File: src/rtl/generador_vecinos_if.sv
// Memory read port and interpolator handshake of the neighbour generator.
// The master side is the generator; the slave side is memory plus interpolator.
interface generador_vecinos_if;
  logic        mem_leer;
  logic [15:0] mem_dir;
  logic [7:0]  mem_dato;
  logic        iniciar;
  logic        listo;
  logic [7:0]  p00_salida;
  logic [7:0]  p10_salida;
  logic [7:0]  p01_salida;
  logic [7:0]  p11_salida;
  logic [15:0] fx_salida;
  logic [15:0] fy_salida;
  logic [7:0]  coord_x;
  logic [7:0]  coord_y;

  modport master (
    output mem_leer, mem_dir, iniciar,
    output p00_salida, p10_salida, p01_salida, p11_salida,
    output fx_salida, fy_salida, coord_x, coord_y,
    input  mem_dato, listo
  );

  modport slave (
    input  mem_leer, mem_dir, iniciar,
    input  p00_salida, p10_salida, p01_salida, p11_salida,
    input  fx_salida, fy_salida, coord_x, coord_y,
    output mem_dato, listo
  );
endinterface

File: src/rtl/generador_vecinos.sv
// Raster walker over the output image: maps each pixel to Q8.8 source coords,
// fetches its four neighbours one read per cycle and hands them to the interpolator.
module generador_vecinos #(
  parameter int unsigned ANCHO_ENT = 64,
  parameter int unsigned ALTO_ENT  = 64,
  parameter int unsigned ANCHO_SAL = 32,
  parameter int unsigned ALTO_SAL  = 32
) (
  input  logic                 clk,
  input  logic                 rst_n,
  input  logic                 arrancar,
  input  logic [15:0]          escala_x,
  input  logic [15:0]          escala_y,
  output logic                 ocupado,
  output logic                 hecho,
  generador_vecinos_if.master  bus
);

  localparam int unsigned QW   = 16;
  localparam int unsigned ACCW = 24;
  localparam int unsigned CW   = 8;
  localparam int unsigned DW   = 16;

  localparam logic [QW-1:0] XI_LIM = QW'(ANCHO_ENT - 1);
  localparam logic [QW-1:0] YI_LIM = QW'(ALTO_ENT - 1);
  localparam logic [CW-1:0] X_MAX  = CW'(ANCHO_ENT - 1);
  localparam logic [CW-1:0] Y_MAX  = CW'(ALTO_ENT - 1);
  localparam logic [CW-1:0] CX_ULT = CW'(ANCHO_SAL - 1);
  localparam logic [CW-1:0] CY_ULT = CW'(ALTO_SAL - 1);

  typedef enum logic [3:0] {
    REPOSO, CALC, LEE0, LEE1, LEE2, LEE3, CAP, ENTREGA, FIN
  } estado_t;

  estado_t          estado_q, estado_d;
  logic [QW-1:0]    esc_x_q, esc_x_d, esc_y_q, esc_y_d;
  logic [ACCW-1:0]  acc_x_q, acc_x_d, acc_y_q, acc_y_d;
  logic [CW-1:0]    cnt_x_q, cnt_x_d, cnt_y_q, cnt_y_d;
  logic [CW-1:0]    x0_q, x0_d, x1_q, x1_d, y0_q, y0_d, y1_q, y1_d;
  logic [7:0]       frac_x_q, frac_x_d, frac_y_q, frac_y_d;
  logic [7:0]       buf00_q, buf00_d, buf10_q, buf10_d, buf01_q, buf01_d;
  logic [7:0]       p00_q, p00_d, p10_q, p10_d, p01_q, p01_d, p11_q, p11_d;
  logic [7:0]       fx_q, fx_d, fy_q, fy_d;
  logic             leer_q, leer_d;
  logic [DW-1:0]    dir_q, dir_d;
  logic             ocupado_q, ocupado_d;
  logic             hecho_q, hecho_d;

  logic [CW-1:0]    mx0, mx1, my0, my1;
  logic [7:0]       mfx, mfy;

  function automatic logic [DW-1:0] dir_de(input logic [CW-1:0] x, input logic [CW-1:0] y);
    return DW'(y) * DW'(ANCHO_ENT) + DW'(x);
  endfunction

  // Source-coordinate mapping with clamping at the right/bottom edge.
  always_comb begin
    mx0 = X_MAX;
    mx1 = X_MAX;
    mfx = 8'h00;
    my0 = Y_MAX;
    my1 = Y_MAX;
    mfy = 8'h00;
    if (acc_x_q[ACCW-1:8] < XI_LIM) begin
      mx0 = acc_x_q[15:8];
      mx1 = acc_x_q[15:8] + 8'd1;
      mfx = acc_x_q[7:0];
    end
    if (acc_y_q[ACCW-1:8] < YI_LIM) begin
      my0 = acc_y_q[15:8];
      my1 = acc_y_q[15:8] + 8'd1;
      mfy = acc_y_q[7:0];
    end
  end

  // Next-state and registered-output logic.
  always_comb begin
    estado_d  = estado_q;
    esc_x_d   = esc_x_q;
    esc_y_d   = esc_y_q;
    acc_x_d   = acc_x_q;
    acc_y_d   = acc_y_q;
    cnt_x_d   = cnt_x_q;
    cnt_y_d   = cnt_y_q;
    x0_d      = x0_q;
    x1_d      = x1_q;
    y0_d      = y0_q;
    y1_d      = y1_q;
    frac_x_d  = frac_x_q;
    frac_y_d  = frac_y_q;
    buf00_d   = buf00_q;
    buf10_d   = buf10_q;
    buf01_d   = buf01_q;
    p00_d     = p00_q;
    p10_d     = p10_q;
    p01_d     = p01_q;
    p11_d     = p11_q;
    fx_d      = fx_q;
    fy_d      = fy_q;
    leer_d    = 1'b0;
    dir_d     = '0;
    ocupado_d = 1'b0;
    hecho_d   = 1'b0;

    unique case (estado_q)
      REPOSO: begin
        if (arrancar) begin
          esc_x_d  = escala_x;
          esc_y_d  = escala_y;
          acc_x_d  = '0;
          acc_y_d  = '0;
          cnt_x_d  = '0;
          cnt_y_d  = '0;
          estado_d = CALC;
        end
      end
      CALC: begin
        x0_d     = mx0;
        x1_d     = mx1;
        y0_d     = my0;
        y1_d     = my1;
        frac_x_d = mfx;
        frac_y_d = mfy;
        estado_d = LEE0;
      end
      LEE0: estado_d = LEE1;
      LEE1: begin
        buf00_d  = bus.mem_dato;
        estado_d = LEE2;
      end
      LEE2: begin
        buf10_d  = bus.mem_dato;
        estado_d = LEE3;
      end
      LEE3: begin
        buf01_d  = bus.mem_dato;
        estado_d = CAP;
      end
      CAP: begin
        // All presented values swap together so ENTREGA sees a coherent set.
        p00_d    = buf00_q;
        p10_d    = buf10_q;
        p01_d    = buf01_q;
        p11_d    = bus.mem_dato;
        fx_d     = frac_x_q;
        fy_d     = frac_y_q;
        estado_d = ENTREGA;
      end
      ENTREGA: begin
        if (bus.listo) begin
          if (cnt_x_q == CX_ULT) begin
            if (cnt_y_q == CY_ULT) begin
              estado_d = FIN;
            end else begin
              cnt_x_d  = '0;
              acc_x_d  = '0;
              cnt_y_d  = cnt_y_q + 8'd1;
              acc_y_d  = acc_y_q + ACCW'(esc_y_q);
              estado_d = CALC;
            end
          end else begin
            cnt_x_d  = cnt_x_q + 8'd1;
            acc_x_d  = acc_x_q + ACCW'(esc_x_q);
            estado_d = CALC;
          end
        end
      end
      FIN:     estado_d = REPOSO;
      default: estado_d = REPOSO;
    endcase

    // Read strobe and address are registered, so they follow the state being entered.
    unique case (estado_d)
      LEE0: begin
        leer_d = 1'b1;
        dir_d  = dir_de(mx0, my0);
      end
      LEE1: begin
        leer_d = 1'b1;
        dir_d  = dir_de(x1_q, y0_q);
      end
      LEE2: begin
        leer_d = 1'b1;
        dir_d  = dir_de(x0_q, y1_q);
      end
      LEE3: begin
        leer_d = 1'b1;
        dir_d  = dir_de(x1_q, y1_q);
      end
      default: ;
    endcase

    ocupado_d = (estado_d != REPOSO) && (estado_d != FIN);
    hecho_d   = (estado_d == FIN);
  end

  always_ff @(posedge clk or negedge rst_n) begin
    if (!rst_n) begin
      estado_q  <= REPOSO;
      esc_x_q   <= '0;
      esc_y_q   <= '0;
      acc_x_q   <= '0;
      acc_y_q   <= '0;
      cnt_x_q   <= '0;
      cnt_y_q   <= '0;
      x0_q      <= '0;
      x1_q      <= '0;
      y0_q      <= '0;
      y1_q      <= '0;
      frac_x_q  <= '0;
      frac_y_q  <= '0;
      buf00_q   <= '0;
      buf10_q   <= '0;
      buf01_q   <= '0;
      p00_q     <= '0;
      p10_q     <= '0;
      p01_q     <= '0;
      p11_q     <= '0;
      fx_q      <= '0;
      fy_q      <= '0;
      leer_q    <= 1'b0;
      dir_q     <= '0;
      ocupado_q <= 1'b0;
      hecho_q   <= 1'b0;
    end else begin
      estado_q  <= estado_d;
      esc_x_q   <= esc_x_d;
      esc_y_q   <= esc_y_d;
      acc_x_q   <= acc_x_d;
      acc_y_q   <= acc_y_d;
      cnt_x_q   <= cnt_x_d;
      cnt_y_q   <= cnt_y_d;
      x0_q      <= x0_d;
      x1_q      <= x1_d;
      y0_q      <= y0_d;
      y1_q      <= y1_d;
      frac_x_q  <= frac_x_d;
      frac_y_q  <= frac_y_d;
      buf00_q   <= buf00_d;
      buf10_q   <= buf10_d;
      buf01_q   <= buf01_d;
      p00_q     <= p00_d;
      p10_q     <= p10_d;
      p01_q     <= p01_d;
      p11_q     <= p11_d;
      fx_q      <= fx_d;
      fy_q      <= fy_d;
      leer_q    <= leer_d;
      dir_q     <= dir_d;
      ocupado_q <= ocupado_d;
      hecho_q   <= hecho_d;
    end
  end

  // iniciar must fire in the same cycle listo is seen high, so it stays combinational.
  assign bus.iniciar    = (estado_q == ENTREGA) && bus.listo;
  assign bus.mem_leer   = leer_q;
  assign bus.mem_dir    = dir_q;
  assign bus.p00_salida = p00_q;
  assign bus.p10_salida = p10_q;
  assign bus.p01_salida = p01_q;
  assign bus.p11_salida = p11_q;
  assign bus.fx_salida  = {8'h00, fx_q};
  assign bus.fy_salida  = {8'h00, fy_q};
  assign bus.coord_x    = cnt_x_q;
  assign bus.coord_y    = cnt_y_q;
  assign ocupado        = ocupado_q;
  assign hecho          = hecho_q;

endmodule

File: src/flat_wrapper.sv
// flat-port wrapper written by rule: the top's interface ports become plain ports
module generador_vecinos_flat 
#(
  parameter int unsigned ANCHO_ENT = 64,
  parameter int unsigned ALTO_ENT  = 64,
  parameter int unsigned ANCHO_SAL = 32,
  parameter int unsigned ALTO_SAL  = 32
)
  (clk, rst_n, arrancar, escala_x, escala_y, ocupado, hecho, bus_mem_leer, bus_mem_dir, bus_iniciar, bus_p00_salida, bus_p10_salida, bus_p01_salida, bus_p11_salida, bus_fx_salida, bus_fy_salida, bus_coord_x, bus_coord_y, bus_mem_dato, bus_listo);
  generador_vecinos_if bus_i ();
  input  logic clk;
  input  logic rst_n;
  input  logic arrancar;
  input  logic [15:0] escala_x;
  input  logic [15:0] escala_y;
  output logic ocupado;
  output logic hecho;
  output wire logic [$bits(bus_i.mem_leer)-1:0] bus_mem_leer;
  output wire logic [$bits(bus_i.mem_dir)-1:0] bus_mem_dir;
  output wire logic [$bits(bus_i.iniciar)-1:0] bus_iniciar;
  output wire logic [$bits(bus_i.p00_salida)-1:0] bus_p00_salida;
  output wire logic [$bits(bus_i.p10_salida)-1:0] bus_p10_salida;
  output wire logic [$bits(bus_i.p01_salida)-1:0] bus_p01_salida;
  output wire logic [$bits(bus_i.p11_salida)-1:0] bus_p11_salida;
  output wire logic [$bits(bus_i.fx_salida)-1:0] bus_fx_salida;
  output wire logic [$bits(bus_i.fy_salida)-1:0] bus_fy_salida;
  output wire logic [$bits(bus_i.coord_x)-1:0] bus_coord_x;
  output wire logic [$bits(bus_i.coord_y)-1:0] bus_coord_y;
  input wire logic [$bits(bus_i.mem_dato)-1:0] bus_mem_dato;
  input wire logic [$bits(bus_i.listo)-1:0] bus_listo;
  assign bus_mem_leer = bus_i.mem_leer;
  assign bus_mem_dir = bus_i.mem_dir;
  assign bus_iniciar = bus_i.iniciar;
  assign bus_p00_salida = bus_i.p00_salida;
  assign bus_p10_salida = bus_i.p10_salida;
  assign bus_p01_salida = bus_i.p01_salida;
  assign bus_p11_salida = bus_i.p11_salida;
  assign bus_fx_salida = bus_i.fx_salida;
  assign bus_fy_salida = bus_i.fy_salida;
  assign bus_coord_x = bus_i.coord_x;
  assign bus_coord_y = bus_i.coord_y;
  assign bus_i.mem_dato = bus_mem_dato;
  assign bus_i.listo = bus_listo;
  generador_vecinos #(.ANCHO_ENT(ANCHO_ENT), .ALTO_ENT(ALTO_ENT), .ANCHO_SAL(ANCHO_SAL), .ALTO_SAL(ALTO_SAL)) u_core (.clk(clk), .rst_n(rst_n), .arrancar(arrancar), .escala_x(escala_x), .escala_y(escala_y), .ocupado(ocupado), .hecho(hecho), .bus(bus_i));
endmodule
File: config.mk
export PLATFORM = ihp-sg13g2
export DESIGN_NAME = generador_vecinos_flat
export DESIGN_NICKNAME = d
export VERILOG_FILES = /design/src/rtl/generador_vecinos_if.sv /design/src/rtl/generador_vecinos.sv /design/src/flat_wrapper.sv
export SDC_FILE = /design/constraint.sdc
export NUM_CORES = 1
export LEC_CHECK = 0
export BUFFER_PORTS_ARGS = -buffer_cell sg13g2_buf_4
export CAP_MARGIN = 10
export CELL_PAD_IN_SITES_DETAIL_PLACEMENT = 0
export CELL_PAD_IN_SITES_GLOBAL_PLACEMENT = 1
export CORE_MARGIN = 17
export CORE_UTILIZATION = 47
export CTS_CLUSTER_SIZE = 8
export DETAILED_ROUTE_END_ITERATION = 16
export PLACE_DENSITY = 0.88
export SYNTH_ARGS = -nofsm -noshare
export SYNTH_HDL_FRONTEND = slang
export SYNTH_SLANG_ARGS = --single-unit
File: constraint.sdc
create_clock -name clk -period 2.85 [get_ports clk]
set_clock_uncertainty 0.1 [all_clocks]
set_input_delay 0.57 -clock clk [delete_from_list [all_inputs] [get_ports clk]]
set_output_delay 0.57 -clock clk [all_outputs]
set_load 0.05 [all_outputs]
==> impl_metrics.csv, run 1 <==
group,metric,value,unit
outcome,status,"completed",
synth,synth_area_per_cell,17.5,sq um
floorplanning,die-area,0.0600,sq mm
sta,setup_viol,0,
routing,dr.pass1.iters,4,
cts,cts_root_buf,"buf_8",
synth,synthTopCellsByArea,"dfrbpq_1, mux2_1, o21ai_1",
routing,drt_iter0_markers,394,
global_routing,grt_start_max_net_pins,9,
final_layout,diodes,0,
critical_path,crit_start,"u_core.acc_x_q[1]$_DFFE_PN0P_",
synth,synthCells,1193,
placement,portBuffers,126,
synth,synth-seq-cells,229,
cts,numCtsBuffers,38,
sta,rsz0062_at_grt,"false",
job,max_cap_viol_count,0,
routing,wl_metal2,18300,um
sta,fmaxAchievable,0.429,GHz
pwr,clkPwrFrac,21.1,%
final_layout,synthToLayoutAreaGrowth,16.3,%
final_layout,multi_input_area,0.00835,sq mm
final_layout,seqCellArea,0.0112,sq mm
cts,clkLatencyLatePin,290,ps
placement,post-dp-hpwl,28300,um
pwr,seqPwrFrac,50.3,%
floorplanning,die_height,245,um
placement,gp_congestion,0.539,
critical_path,crit_type,"reg2reg",
placement,place_inst,1322,
sta,drv_fanout,0,
critical_path,cp.arrival,2390,ps
critical_path,required,2910,ps
routing,routed_wirelength,36400,um
hold_path,hold_class,"reg2reg",
cts,cts.clk_slew.worst_paths,30,ps
critical_path,path_max_fanout,8,
pwr,power_density,547,mW/mm^2
cts,htree_levels,3,
sta,layout_setup_ws,520,ps
cts,postCtsHoldBufs,0,
synth,syn-cell-area,0.0209,sq mm
routing,ant_nets,0,
cts,ctsResizeCount,0,
final_layout,fillers,2253,
critical_path,reg2regPathDepth,10,
sta,final_hold_viol_count,0,
critical_path,regToRegSetupSlack,520,ps
pwr,vdd_drop_max,7.07,mV
final_layout,finish.utilization,55.6,%
sta,drv_slew,0,
sta,max_slew_margin,83.2,%
routing,wire_per_inst,26.7,um
global_routing,track_usage,7.94,%
floorplanning,pin_count,144,
synth,synth-warning-count,1,
pwr,leakage,1400,nW
sta,fin_tns_setup,0,ps
hold_path,min_path_cells,2,
placement,place_ws,538,ps
cts,cts_setup_buffers,0,
global_routing,overflow,0,
cts,cts_tree,"done",
critical_path,worstSetupEndpoint,"u_core.acc_x_q[18]$_DFFE_PN0P_",
routing,routed-wl-metal4,684,um
global_routing,antenna_found_initial,0,
cts,numClockSinks,229,
final_layout,finish.net_count,1406,
sta,fin_crit_sh,81.7,%
critical_path,r2r_end,"u_core.acc_x_q[18]$_DFFE_PN0P_",
synth,netlist.area_leader.share,53.6,%
floorplanning,rows,55,
routing,vias,8518,
sta,finalWorstPathRequiredPeriod,2330,ps
synth,synth_cell_type_count,31,
pwr,p_int,9.56,mW
global_routing,grt_pass1_wl,58000,um
synth,ys.flop_type,"dfrbpq_1",
synth,synth_top_area_cell,"dfrbpq_1",
floorplanning,coreArea,0.0438,sq mm
pwr,pwr-share-comb,28.6,%
routing,viasPerCell,6.24,
floorplanning,tap_cells,0,
critical_path,crit_path_end_kind,"flip-flop",
critical_path,r2r-start,"u_core.acc_x_q[1]$_DFFE_PN0P_",
global_routing,grt_pass1_vias,8880,
final_layout,drive_above_1_share,12.6,%
sta,worstMarginPinSlew,420,ps
synth,yosysSeqAreaShare,53.6,%
routing,drc,0,
final_layout,stdcell_count,1364,
critical_path,start_kind,"flip-flop",
pwr,power_switching,3.76,mW
cts,ctsLongestPathBuffers,3,
pwr,swShare,28.2,%
floorplanning,die_w,245,um
routing,wl_metal3,17500,um
floorplanning,initial_core_util,47.8,%
-- synthesized netlist by cell type, types with 14 or more instances --
| master | count |
|---|---|
| nor3_1 | 28 |
| mux2_1 | 101 |
| xnor2_1 | 25 |
| nand3_1 | 43 |
| nand2_1 | 109 |
| or2_1 | 14 |
| xor2_1 | 21 |
| inv_1 | 65 |
| nor2_1 | 72 |
| a21o_1 | 46 |
| buf_1 | 100 |
| dfrbpq_1 | 229 |
| a22oi_1 | 33 |
| and2_1 | 29 |
| o21ai_1 | 143 |
| a21oi_1 | 42 |
-- placed cells by master (no fill, tap or decap) --
cell type / count
and4_1: 3
inv_1: 65
or4_1: 4
a21oi_2: 2
nand3_1: 43
tielo: 20
buf_8: 11
nand3b_1: 3
a22oi_1: 33
o21ai_1: 143
nor4_1: 12
a221oi_1: 8
nor2b_1: 5
nand2_1: 109
xnor2_1: 25
a21o_1: 46
buf_4: 126
buf_1: 100
buf_16: 32
xor2_1: 21
and2_1: 29
nor3_1: 28
dfrbpq_1: 229
nand2b_1: 7
or3_1: 7
and3_1: 11
nor2_1: 72
a21oi_1: 42
mux2_1: 101
or2_1: 14
buf_2: 1
nand4_1: 12
-- power groups by stage --
stage          Combinational (mW)  Sequential (mW)  Clock, mW
6_report                     3.81             6.70       2.81
4_1_cts                      3.81             6.71       2.84
2_1_floorplan                2.54             6.93          0
5_1_grt                      4.15             6.83       2.96
3_5_place_dp                 3.79             6.74          0
3_3_place_gp                 3.73             6.71          0
-- how the worst min path moves through the flow --
stage                                     end  slack [ps]                      startpoint
2_1_floorplan  u_core.frac_y_q[0]$_DFFE_PN0P_         180  u_core.frac_y_q[0]$_DFFE_PN0P_
3_3_place_gp       u_core.x0_q[5]$_DFFE_PN0P_         190      u_core.x0_q[5]$_DFFE_PN0P_
3_5_place_dp       u_core.x0_q[5]$_DFFE_PN0P_         190      u_core.x0_q[5]$_DFFE_PN0P_
4_1_cts            u_core.x0_q[5]$_DFFE_PN0P_         200      u_core.x0_q[5]$_DFFE_PN0P_
5_1_grt        u_core.frac_y_q[7]$_DFFE_PN0P_         210  u_core.frac_y_q[7]$_DFFE_PN0P_
6_report       u_core.frac_y_q[1]$_DFFE_PN0P_         200  u_core.frac_y_q[1]$_DFFE_PN0P_
-- metrics by stage --
step                total power [mW]  instance area, sq um  hold slack (ps)
global placement                10.4                 22700              189
CTS                             13.4                 24300              202
finish                          13.3                 24300              202
detailed placement              10.5                 22700              192
global route                    13.9                 24300              209
floorplan                       9.47                 21100              177
-- flip-flops by register name, summed over array words and instances (netlist names), 4 cells and up --
signal and cells:
u_core.bus.mem_dir 15, u_core.fx_q 8, u_core.acc_x_q 24, u_core.esc_y_q 16, u_core.bus.p00_salida 8, u_core.frac_x_q 8, u_core.fy_q 8, u_core.bus.p01_salida 8
u_core.x1_q 6, u_core.buf00_q 8, u_core.esc_x_q 16, u_core.frac_y_q 8, u_core.x0_q 6, u_core.bus.p11_salida 8, u_core.acc_y_q 24, u_core.bus.coord_y 8
u_core.y0_q 6, u_core.buf10_q 8, u_core.bus.coord_x 8, u_core.bus.p10_salida 8, u_core.buf01_q 8, u_core.estado_q 4, u_core.y1_q 6
-- kinds of logic after synthesis --
| logic type | synth area share, % |
|---|---|
| other | 0.0347 |
| buffers and inverters | 6.46 |
| xor gates and xnor gates | 3.19 |
| muxes | 8.76 |
| DFF | 53.6 |
| and+or+nand+nor | 14.7 |
| AOI/OAI and AO/OA | 13.2 |
-- worst max-delay path: stages (launching register included) --
cell      delay [ps]
dfrbpq_1         230
a22oi_1          100
or2_1            150
a21o_1           170
a221oi_1         350
a22oi_1          230
a221oi_1         280
o21ai_1          180
a21oi_2          190
a21o_1           150
nand3_1           70
-- final cells by class --
type	count	share of cell area, %
Inverter	65	1.45
Multi-Input combinational cell	780	34.3
Tie cell	20	0.596
Timing Repair Buffer	228	10.6
Clock buffer	42	6.93
Sequential cell	229	46.1
-- per-layer routing --
layer / global-route usage (%) / vias to the layer above / part of all wire (%)
Metal5: 0 / - / 0
Metal1: - / 4567 / -
Metal3: 13.8 / 117 / 48
Metal4: 0.0216 / 0 / 1.9
Metal2: 18.3 / 3834 / 50
(Power assumes the default switching activity.)
==> inputs of run 2 (changes only) <==
==> constraint.sdc (replaced) <==
create_clock -name clk -period 2.29 [get_ports clk]
set_clock_uncertainty 0.1 [all_clocks]
set_input_delay 0.458 -clock clk [delete_from_list [all_inputs] [get_ports clk]]
set_output_delay 0.458 -clock clk [all_outputs]
set_load 0.05 [all_outputs]
==> run 2 against run 1 <==
  * Final cell count is 1.5% higher
  * Non-clock buffer count is 21 higher
  * Fmax is 11% higher
  * Critical endpoint is now u_core.acc_x_q[17]$_DFFE_PN0P_
  * Hold slack worse by 6.3 ps
==> impl_metrics.csv, run 2 (synthesized netlist as in run 1, its figures left out) <==
group,metric,value,unit
outcome,status,"completed",
critical_path,cp.arrival,2150,ps
hold_path,min_path_cells,2,
critical_path,crit_type,"reg2reg",
critical_path,slowest_delay,260,ps
critical_path,crit_path_end_kind,"flip-flop",
final_layout,largestRegisters,"u_core.acc_x_q x24, u_core.acc_y_q x24",
sta,final_hold_viol_count,0,
routing,maxUsedRoutingLayer,"Metal5",
sta,setup_viol,0,
routing,routed_wirelength,37500,um
critical_path,r2r_end,"u_core.acc_x_q[17]$_DFFE_PN0P_",
cts,ctsResizeCount,0,
sta,finalWorstPathRequiredPeriod,2090,ps
placement,place_inst,1341,
final_layout,synthToLayoutAreaGrowth,17.1,%
final_layout,finish.net_count,1427,
critical_path,reg2regPathDepth,11,
cts,cts.clk_slew.worst_paths,20,ps
sta,drv_fanout,0,
routing,wl_metal2,19100,um
routing,drc,0,
global_routing,grt_pass1_vias,8788,
routing,wl_metal3,17800,um
routing,drt_iter0_markers,452,
critical_path,regToRegSetupSlack,200,ps
pwr,vdd_drop_max,8.76,mV
critical_path,crit_chain,"a22oi_1, or2_1, a21o_1, a221oi_1, a22oi_1, a221oi_1, buf_1, o21ai_1, a21oi_2, a21o_1, nand3_1",
routing,viasPerCell,6.20,
floorplanning,rows,55,
global_routing,grt_pass1_wl,58800,um
routing,wire_per_inst,27.1,um
pwr,power_density,680,mW/mm^2
critical_path,cp.buffers_inverters,1,
floorplanning,pin_count,144,
placement,place_ws,170,ps
cts,postCtsHoldBufs,0,
final_layout,final_cell_mix,"dfrbpq_1, o21ai_1, buf_4",
sta,rsz0062_at_grt,"false",
critical_path,critPathTopFamily,"compound AO/OA/AOI/OAI gates",
global_routing,overflow,0,
final_layout,stdcell_count,1385,
cts,htree_levels,3,
global_routing,track_usage,8.09,%
sta,fin_tns_setup,0,ps
placement,portBuffers,126,
hold_path,hold_class,"reg2reg",
sta,layout_setup_ws,198,ps
floorplanning,die_height,245,um
sta,max_slew_margin,83.1,%
floorplanning,die-area,0.0600,sq mm
sta,drv_slew,0,
critical_path,start_kind,"flip-flop",
final_layout,drive_above_1_share,12.9,%
critical_path,required,2350,ps
sta,fmaxAchievable,0.478,GHz
routing,dr.pass1.iters,5,
cts,clkLatencyLatePin,290,ps
cts,ctsLongestPathBuffers,3,
placement,gp_congestion,0.535,
hold_path,whs_endpoint,"u_core.frac_y_q[1]$_DFFE_PN0P_",
critical_path,r2r-start,"u_core.acc_x_q[1]$_DFFE_PN0P_",
critical_path,cpMaxStageDelayCell,"a221oi_1",
hold_path,hold_start,"u_core.frac_y_q[1]$_DFFE_PN0P_",
sta,worstMarginPinSlew,423,ps
floorplanning,die_w,245,um
floorplanning,tap_cells,0,
sta,fin_crit_sh,91.3,%
routing,routed-wl-metal4,646,um
placement,post-dp-hpwl,29000,um
cts,cts_tree,"done",
global_routing,grt_start_max_net_pins,9,
floorplanning,initial_core_util,47.8,%
final_layout,diodes,0,
critical_path,path_max_fanout,8,
cts,numClockSinks,229,
floorplanning,coreArea,0.0438,sq mm
cts,cts_root_buf,"buf_8",
routing,ant_nets,0,
global_routing,antenna_found_initial,0,
cts,numCtsBuffers,38,
routing,vias,8584,
job,max_cap_viol_count,0,
final_layout,layout_commonest_cell,"dfrbpq_1",
pwr,leakage,1380,nW
final_layout,finish.utilization,55.9,%
pwr,totalPowerFinal,16.7,mW
[run 2: what timing repair did]
| action | 4_1_cts | 5_1_grt |
|---|---|---|
| setup buffers | 0 | 2 |
| setup endpoints to repair | 0 | 1 |
| endpoints found under the hold margin | 0 | 0 |
[run 2: area by class of cell]
| type | instances | area, sq um |
|---|---|---|
| repair buffers | 249 | 2750 |
| flip-flops and latches | 229 | 11200 |
| multi-input cells | 780 | 8350 |
| fillers | 2302 | 19300 |
| clock buffers | 42 | 1690 |
| inverters | 65 | 354 |
| tie cells | 20 | 145 |
[run 2: routing by layer]
| layer | vias up | global-route usage (%) |
|---|---|---|
| Metal2 | 3848 | 19.0 |
| Metal1 | 4616 | - |
| Metal5 | - | 0 |
| Metal4 | 3 | 0 |
| Metal3 | 117 | 13.9 |
[run 2: worst max path at each step]
| stage | startpoint | end | slack, ps | depth (start not counted) |
|---|---|---|---|---|
| floorplan | u_core.acc_x_q[1]$_DFFE_PN0P_ | u_core.acc_x_q[23]$_DFFE_PN0P_ | 310 | 14 |
| global placement | u_core.acc_x_q[1]$_DFFE_PN0P_ | u_core.acc_x_q[18]$_DFFE_PN0P_ | 290 | 11 |
| finish | u_core.acc_x_q[1]$_DFFE_PN0P_ | u_core.acc_x_q[17]$_DFFE_PN0P_ | 200 | 11 |
| CTS | u_core.acc_x_q[1]$_DFFE_PN0P_ | u_core.acc_x_q[17]$_DFFE_PN0P_ | 150 | 11 |
| global route | u_core.acc_x_q[1]$_DFFE_PN0P_ | u_core.acc_x_q[17]$_DFFE_PN0P_ | 50 | 11 |
| detailed placement | u_core.acc_x_q[1]$_DFFE_PN0P_ | u_core.acc_x_q[17]$_DFFE_PN0P_ | 170 | 11 |
[run 2: worst register-to-register path, stage delays in order, from the launching register on]
cell	delay [ps]
dfrbpq_1	230
a22oi_1	100
or2_1	150
a21o_1	170
a221oi_1	260
a22oi_1	150
a221oi_1	150
buf_1	130
o21ai_1	110
a21oi_2	180
a21o_1	150
nand3_1	80
[run 2: per-stage QoR]
stage	hold slack (ps)	area (sq um)
finish	195	24500
global route	199	24500
CTS	199	24500
detailed placement	192	22800
global placement	189	22800
floorplan	177	21100
[run 2: where the power goes]
group | switching, mW | total, mW | internal [mW]
Clock | 1.17 | 3.51 | 2.34
Sequential | 0.847 | 8.33 | 7.48
Combinational | 2.72 | 4.82 | 2.11
Total | 4.73 | 16.7 | 11.9
==> inputs of run 3 (changes only) <==
--- a/config.mk
+++ b/config.mk
@@ -13,6 +13,7 @@
 export CORE_UTILIZATION = 47
 export CTS_CLUSTER_SIZE = 8
 export DETAILED_ROUTE_END_ITERATION = 16
+export MAX_ROUTING_LAYER = Metal4
 export PLACE_DENSITY = 0.88
 export SYNTH_ARGS = -nofsm -noshare
 export SYNTH_HDL_FRONTEND = slang
==> run 3 against run 2 <==
  * Fmax is 1.9% lower
  * Critical path depth stayed put
  * Flip-flop and latch count stayed put
  * First-iteration DRC count is 4.4% lower
  * Global-route usage is 3.1 points higher
  * Sequential power hardly changed
  * Via count is 0.23% higher
  * Clock power hardly changed
==> impl_metrics.csv, run 3 (synthesized netlist as in run 1, its figures left out) <==
group,metric,value,unit
outcome,status,"completed",
global_routing,grt_pass1_vias,8852,
cts,cts.clk_slew.worst_paths,20,ps
sta,max_slew_margin,83.4,%
routing,drt_iter0_markers,432,
hold_path,hold_start,"u_core.frac_y_q[3]$_DFFE_PN0P_",
pwr,leakage,1380,nW
cts,cts_root_buf,"buf_8",
routing,wl_metal2,19000,um
routing,dr.pass1.iters,5,
sta,fin_crit_sh,93.1,%
cts,clkLatencyLatePin,290,ps
cts,cts_tree,"done",
hold_path,whs_endpoint,"u_core.frac_y_q[3]$_DFFE_PN0P_",
critical_path,path_max_fanout,8,
pwr,power_density,679,mW/mm^2
critical_path,r2r_end,"u_core.acc_x_q[17]$_DFFE_PN0P_",
routing,drc,0,
cts,ctsLongestPathBuffers,3,
routing,viasPerCell,6.21,
final_layout,stdcell_area,0.0245,sq mm
critical_path,required,2350,ps
cts,ctsResizeCount,0,
floorplanning,pin_count,144,
floorplanning,tap_cells,0,
final_layout,multi_input_area,0.00835,sq mm
critical_path,crit_path_end_kind,"flip-flop",
sta,fin_tns_setup,0,ps
global_routing,antenna_found_initial,0,
floorplanning,die-area,0.0600,sq mm
critical_path,r2r-start,"u_core.acc_x_q[1]$_DFFE_PN0P_",
final_layout,largestRegisters,"u_core.acc_x_q x24, u_core.acc_y_q x24",
cts,numCtsBuffers,38,
routing,ant_nets,0,
floorplanning,rows,55,
cts,postCtsHoldBufs,0,
floorplanning,coreArea,0.0438,sq mm
routing,routed_wirelength,37300,um
cts,htree_levels,3,
placement,gp_congestion,0.667,
global_routing,track_usage,11.2,%
final_layout,stdcell_count,1385,
critical_path,crit_type,"reg2reg",
global_routing,grt_pass1_wl,58900,um
placement,post-dp-hpwl,29000,um
final_layout,finish.net_count,1427,
final_layout,fillers,2302,
critical_path,cp.arrival,2190,ps
final_layout,synthToLayoutAreaGrowth,17.1,%
critical_path,cpMaxStageDelayCell,"a221oi_1",
sta,drv_slew,0,
pwr,totalPowerFinal,16.7,mW
sta,drv_fanout,0,
critical_path,regToRegSetupSlack,160,ps
job,max_cap_viol_count,0,
critical_path,crit_chain,"a22oi_1, or2_1, a21o_1, a221oi_1, a22oi_1, a221oi_1, buf_1, o21ai_1, a21oi_2, a21o_1, nand3_1",
sta,finalWorstPathRequiredPeriod,2130,ps
hold_path,hold_class,"reg2reg",
cts,cts_setup_buffers,0,
placement,place_area,0.0228,sq mm
global_routing,overflow,0,
sta,setup_viol,0,
hold_path,min_path_cells,2,
sta,worstMarginPinSlew,415,ps
floorplanning,die_w,245,um
sta,final_hold_viol_count,0,
critical_path,slowest_delay,270,ps
routing,wl_metal3,17700,um
final_layout,final_cell_mix,"dfrbpq_1, o21ai_1, buf_4",
placement,place_inst,1341,
critical_path,reg2regPathDepth,11,
routing,vias,8604,
floorplanning,initial_core_util,47.8,%
cts,numClockSinks,229,
floorplanning,die_height,245,um
critical_path,start_kind,"flip-flop",
final_layout,layout_commonest_cell,"dfrbpq_1",
final_layout,diodes,0,
routing,routed-wl-metal4,616,um
global_routing,grt_start_max_net_pins,9,
final_layout,seqCellArea,0.0112,sq mm
routing,wire_per_inst,27.0,um
sta,rsz0062_at_grt,"false",
pwr,vdd_drop_max,8.77,mV
sta,fmaxAchievable,0.469,GHz
final_layout,drive_above_1_share,12.9,%
placement,portBuffers,126,
run 3: cell counts in the layout (fill, tap and decap cells not counted):
Identical to the previous run, type by type.
run 3: how the worst max path moves through the flow:
stage               slack, ps                             end  depth (start not counted)                           from
floorplan                 310  u_core.acc_x_q[23]$_DFFE_PN0P_                         14  u_core.acc_x_q[1]$_DFFE_PN0P_
global placement          290  u_core.acc_x_q[18]$_DFFE_PN0P_                         11  u_core.acc_x_q[1]$_DFFE_PN0P_
detailed placement        170  u_core.acc_x_q[17]$_DFFE_PN0P_                         11  u_core.acc_x_q[1]$_DFFE_PN0P_
CTS                       150  u_core.acc_x_q[17]$_DFFE_PN0P_                         11  u_core.acc_x_q[1]$_DFFE_PN0P_
global route               50  u_core.acc_x_q[17]$_DFFE_PN0P_                         11  u_core.acc_x_q[1]$_DFFE_PN0P_
finish                    160  u_core.acc_x_q[17]$_DFFE_PN0P_                         11  u_core.acc_x_q[1]$_DFFE_PN0P_
run 3: final cells by class:
cell class | instances | share of cell area (%)
Sequential cell | 229 | 45.8
Multi-Input combinational cell | 780 | 34.1
Timing Repair Buffer | 249 | 11.2
Clock buffer | 42 | 6.88
Inverter | 65 | 1.44
Tie cell | 20 | 0.592
run 3: routing by layer:
layer	global-route usage [%]	part of all wire, %
Metal5	-	0
Metal2	19.0	51
Metal4	0	1.6
Metal3	13.9	47
run 3: critical path: cells and delay by family, from the launching register on:
family,cells,cell delay (ps)
compound gates,8,1280
flops,1,240
simple gates,2,230
buf+inv,1,130
run 3: stage by stage:
stage               utilization (%)  hold slack (ps)  setup WS [ps]
global placement               52.1              189            287
global route                   55.9              199           46.0
CTS                            55.9              199            155
finish                         55.9              195            158
detailed placement             52.1              192            170
floorplan                         -              177            306
run 3: report_power, final:
group	switching (mW)	internal [mW]
Combinational	2.71	2.11
Clock	1.17	2.34
Sequential	0.840	7.48
Total	4.72	11.9
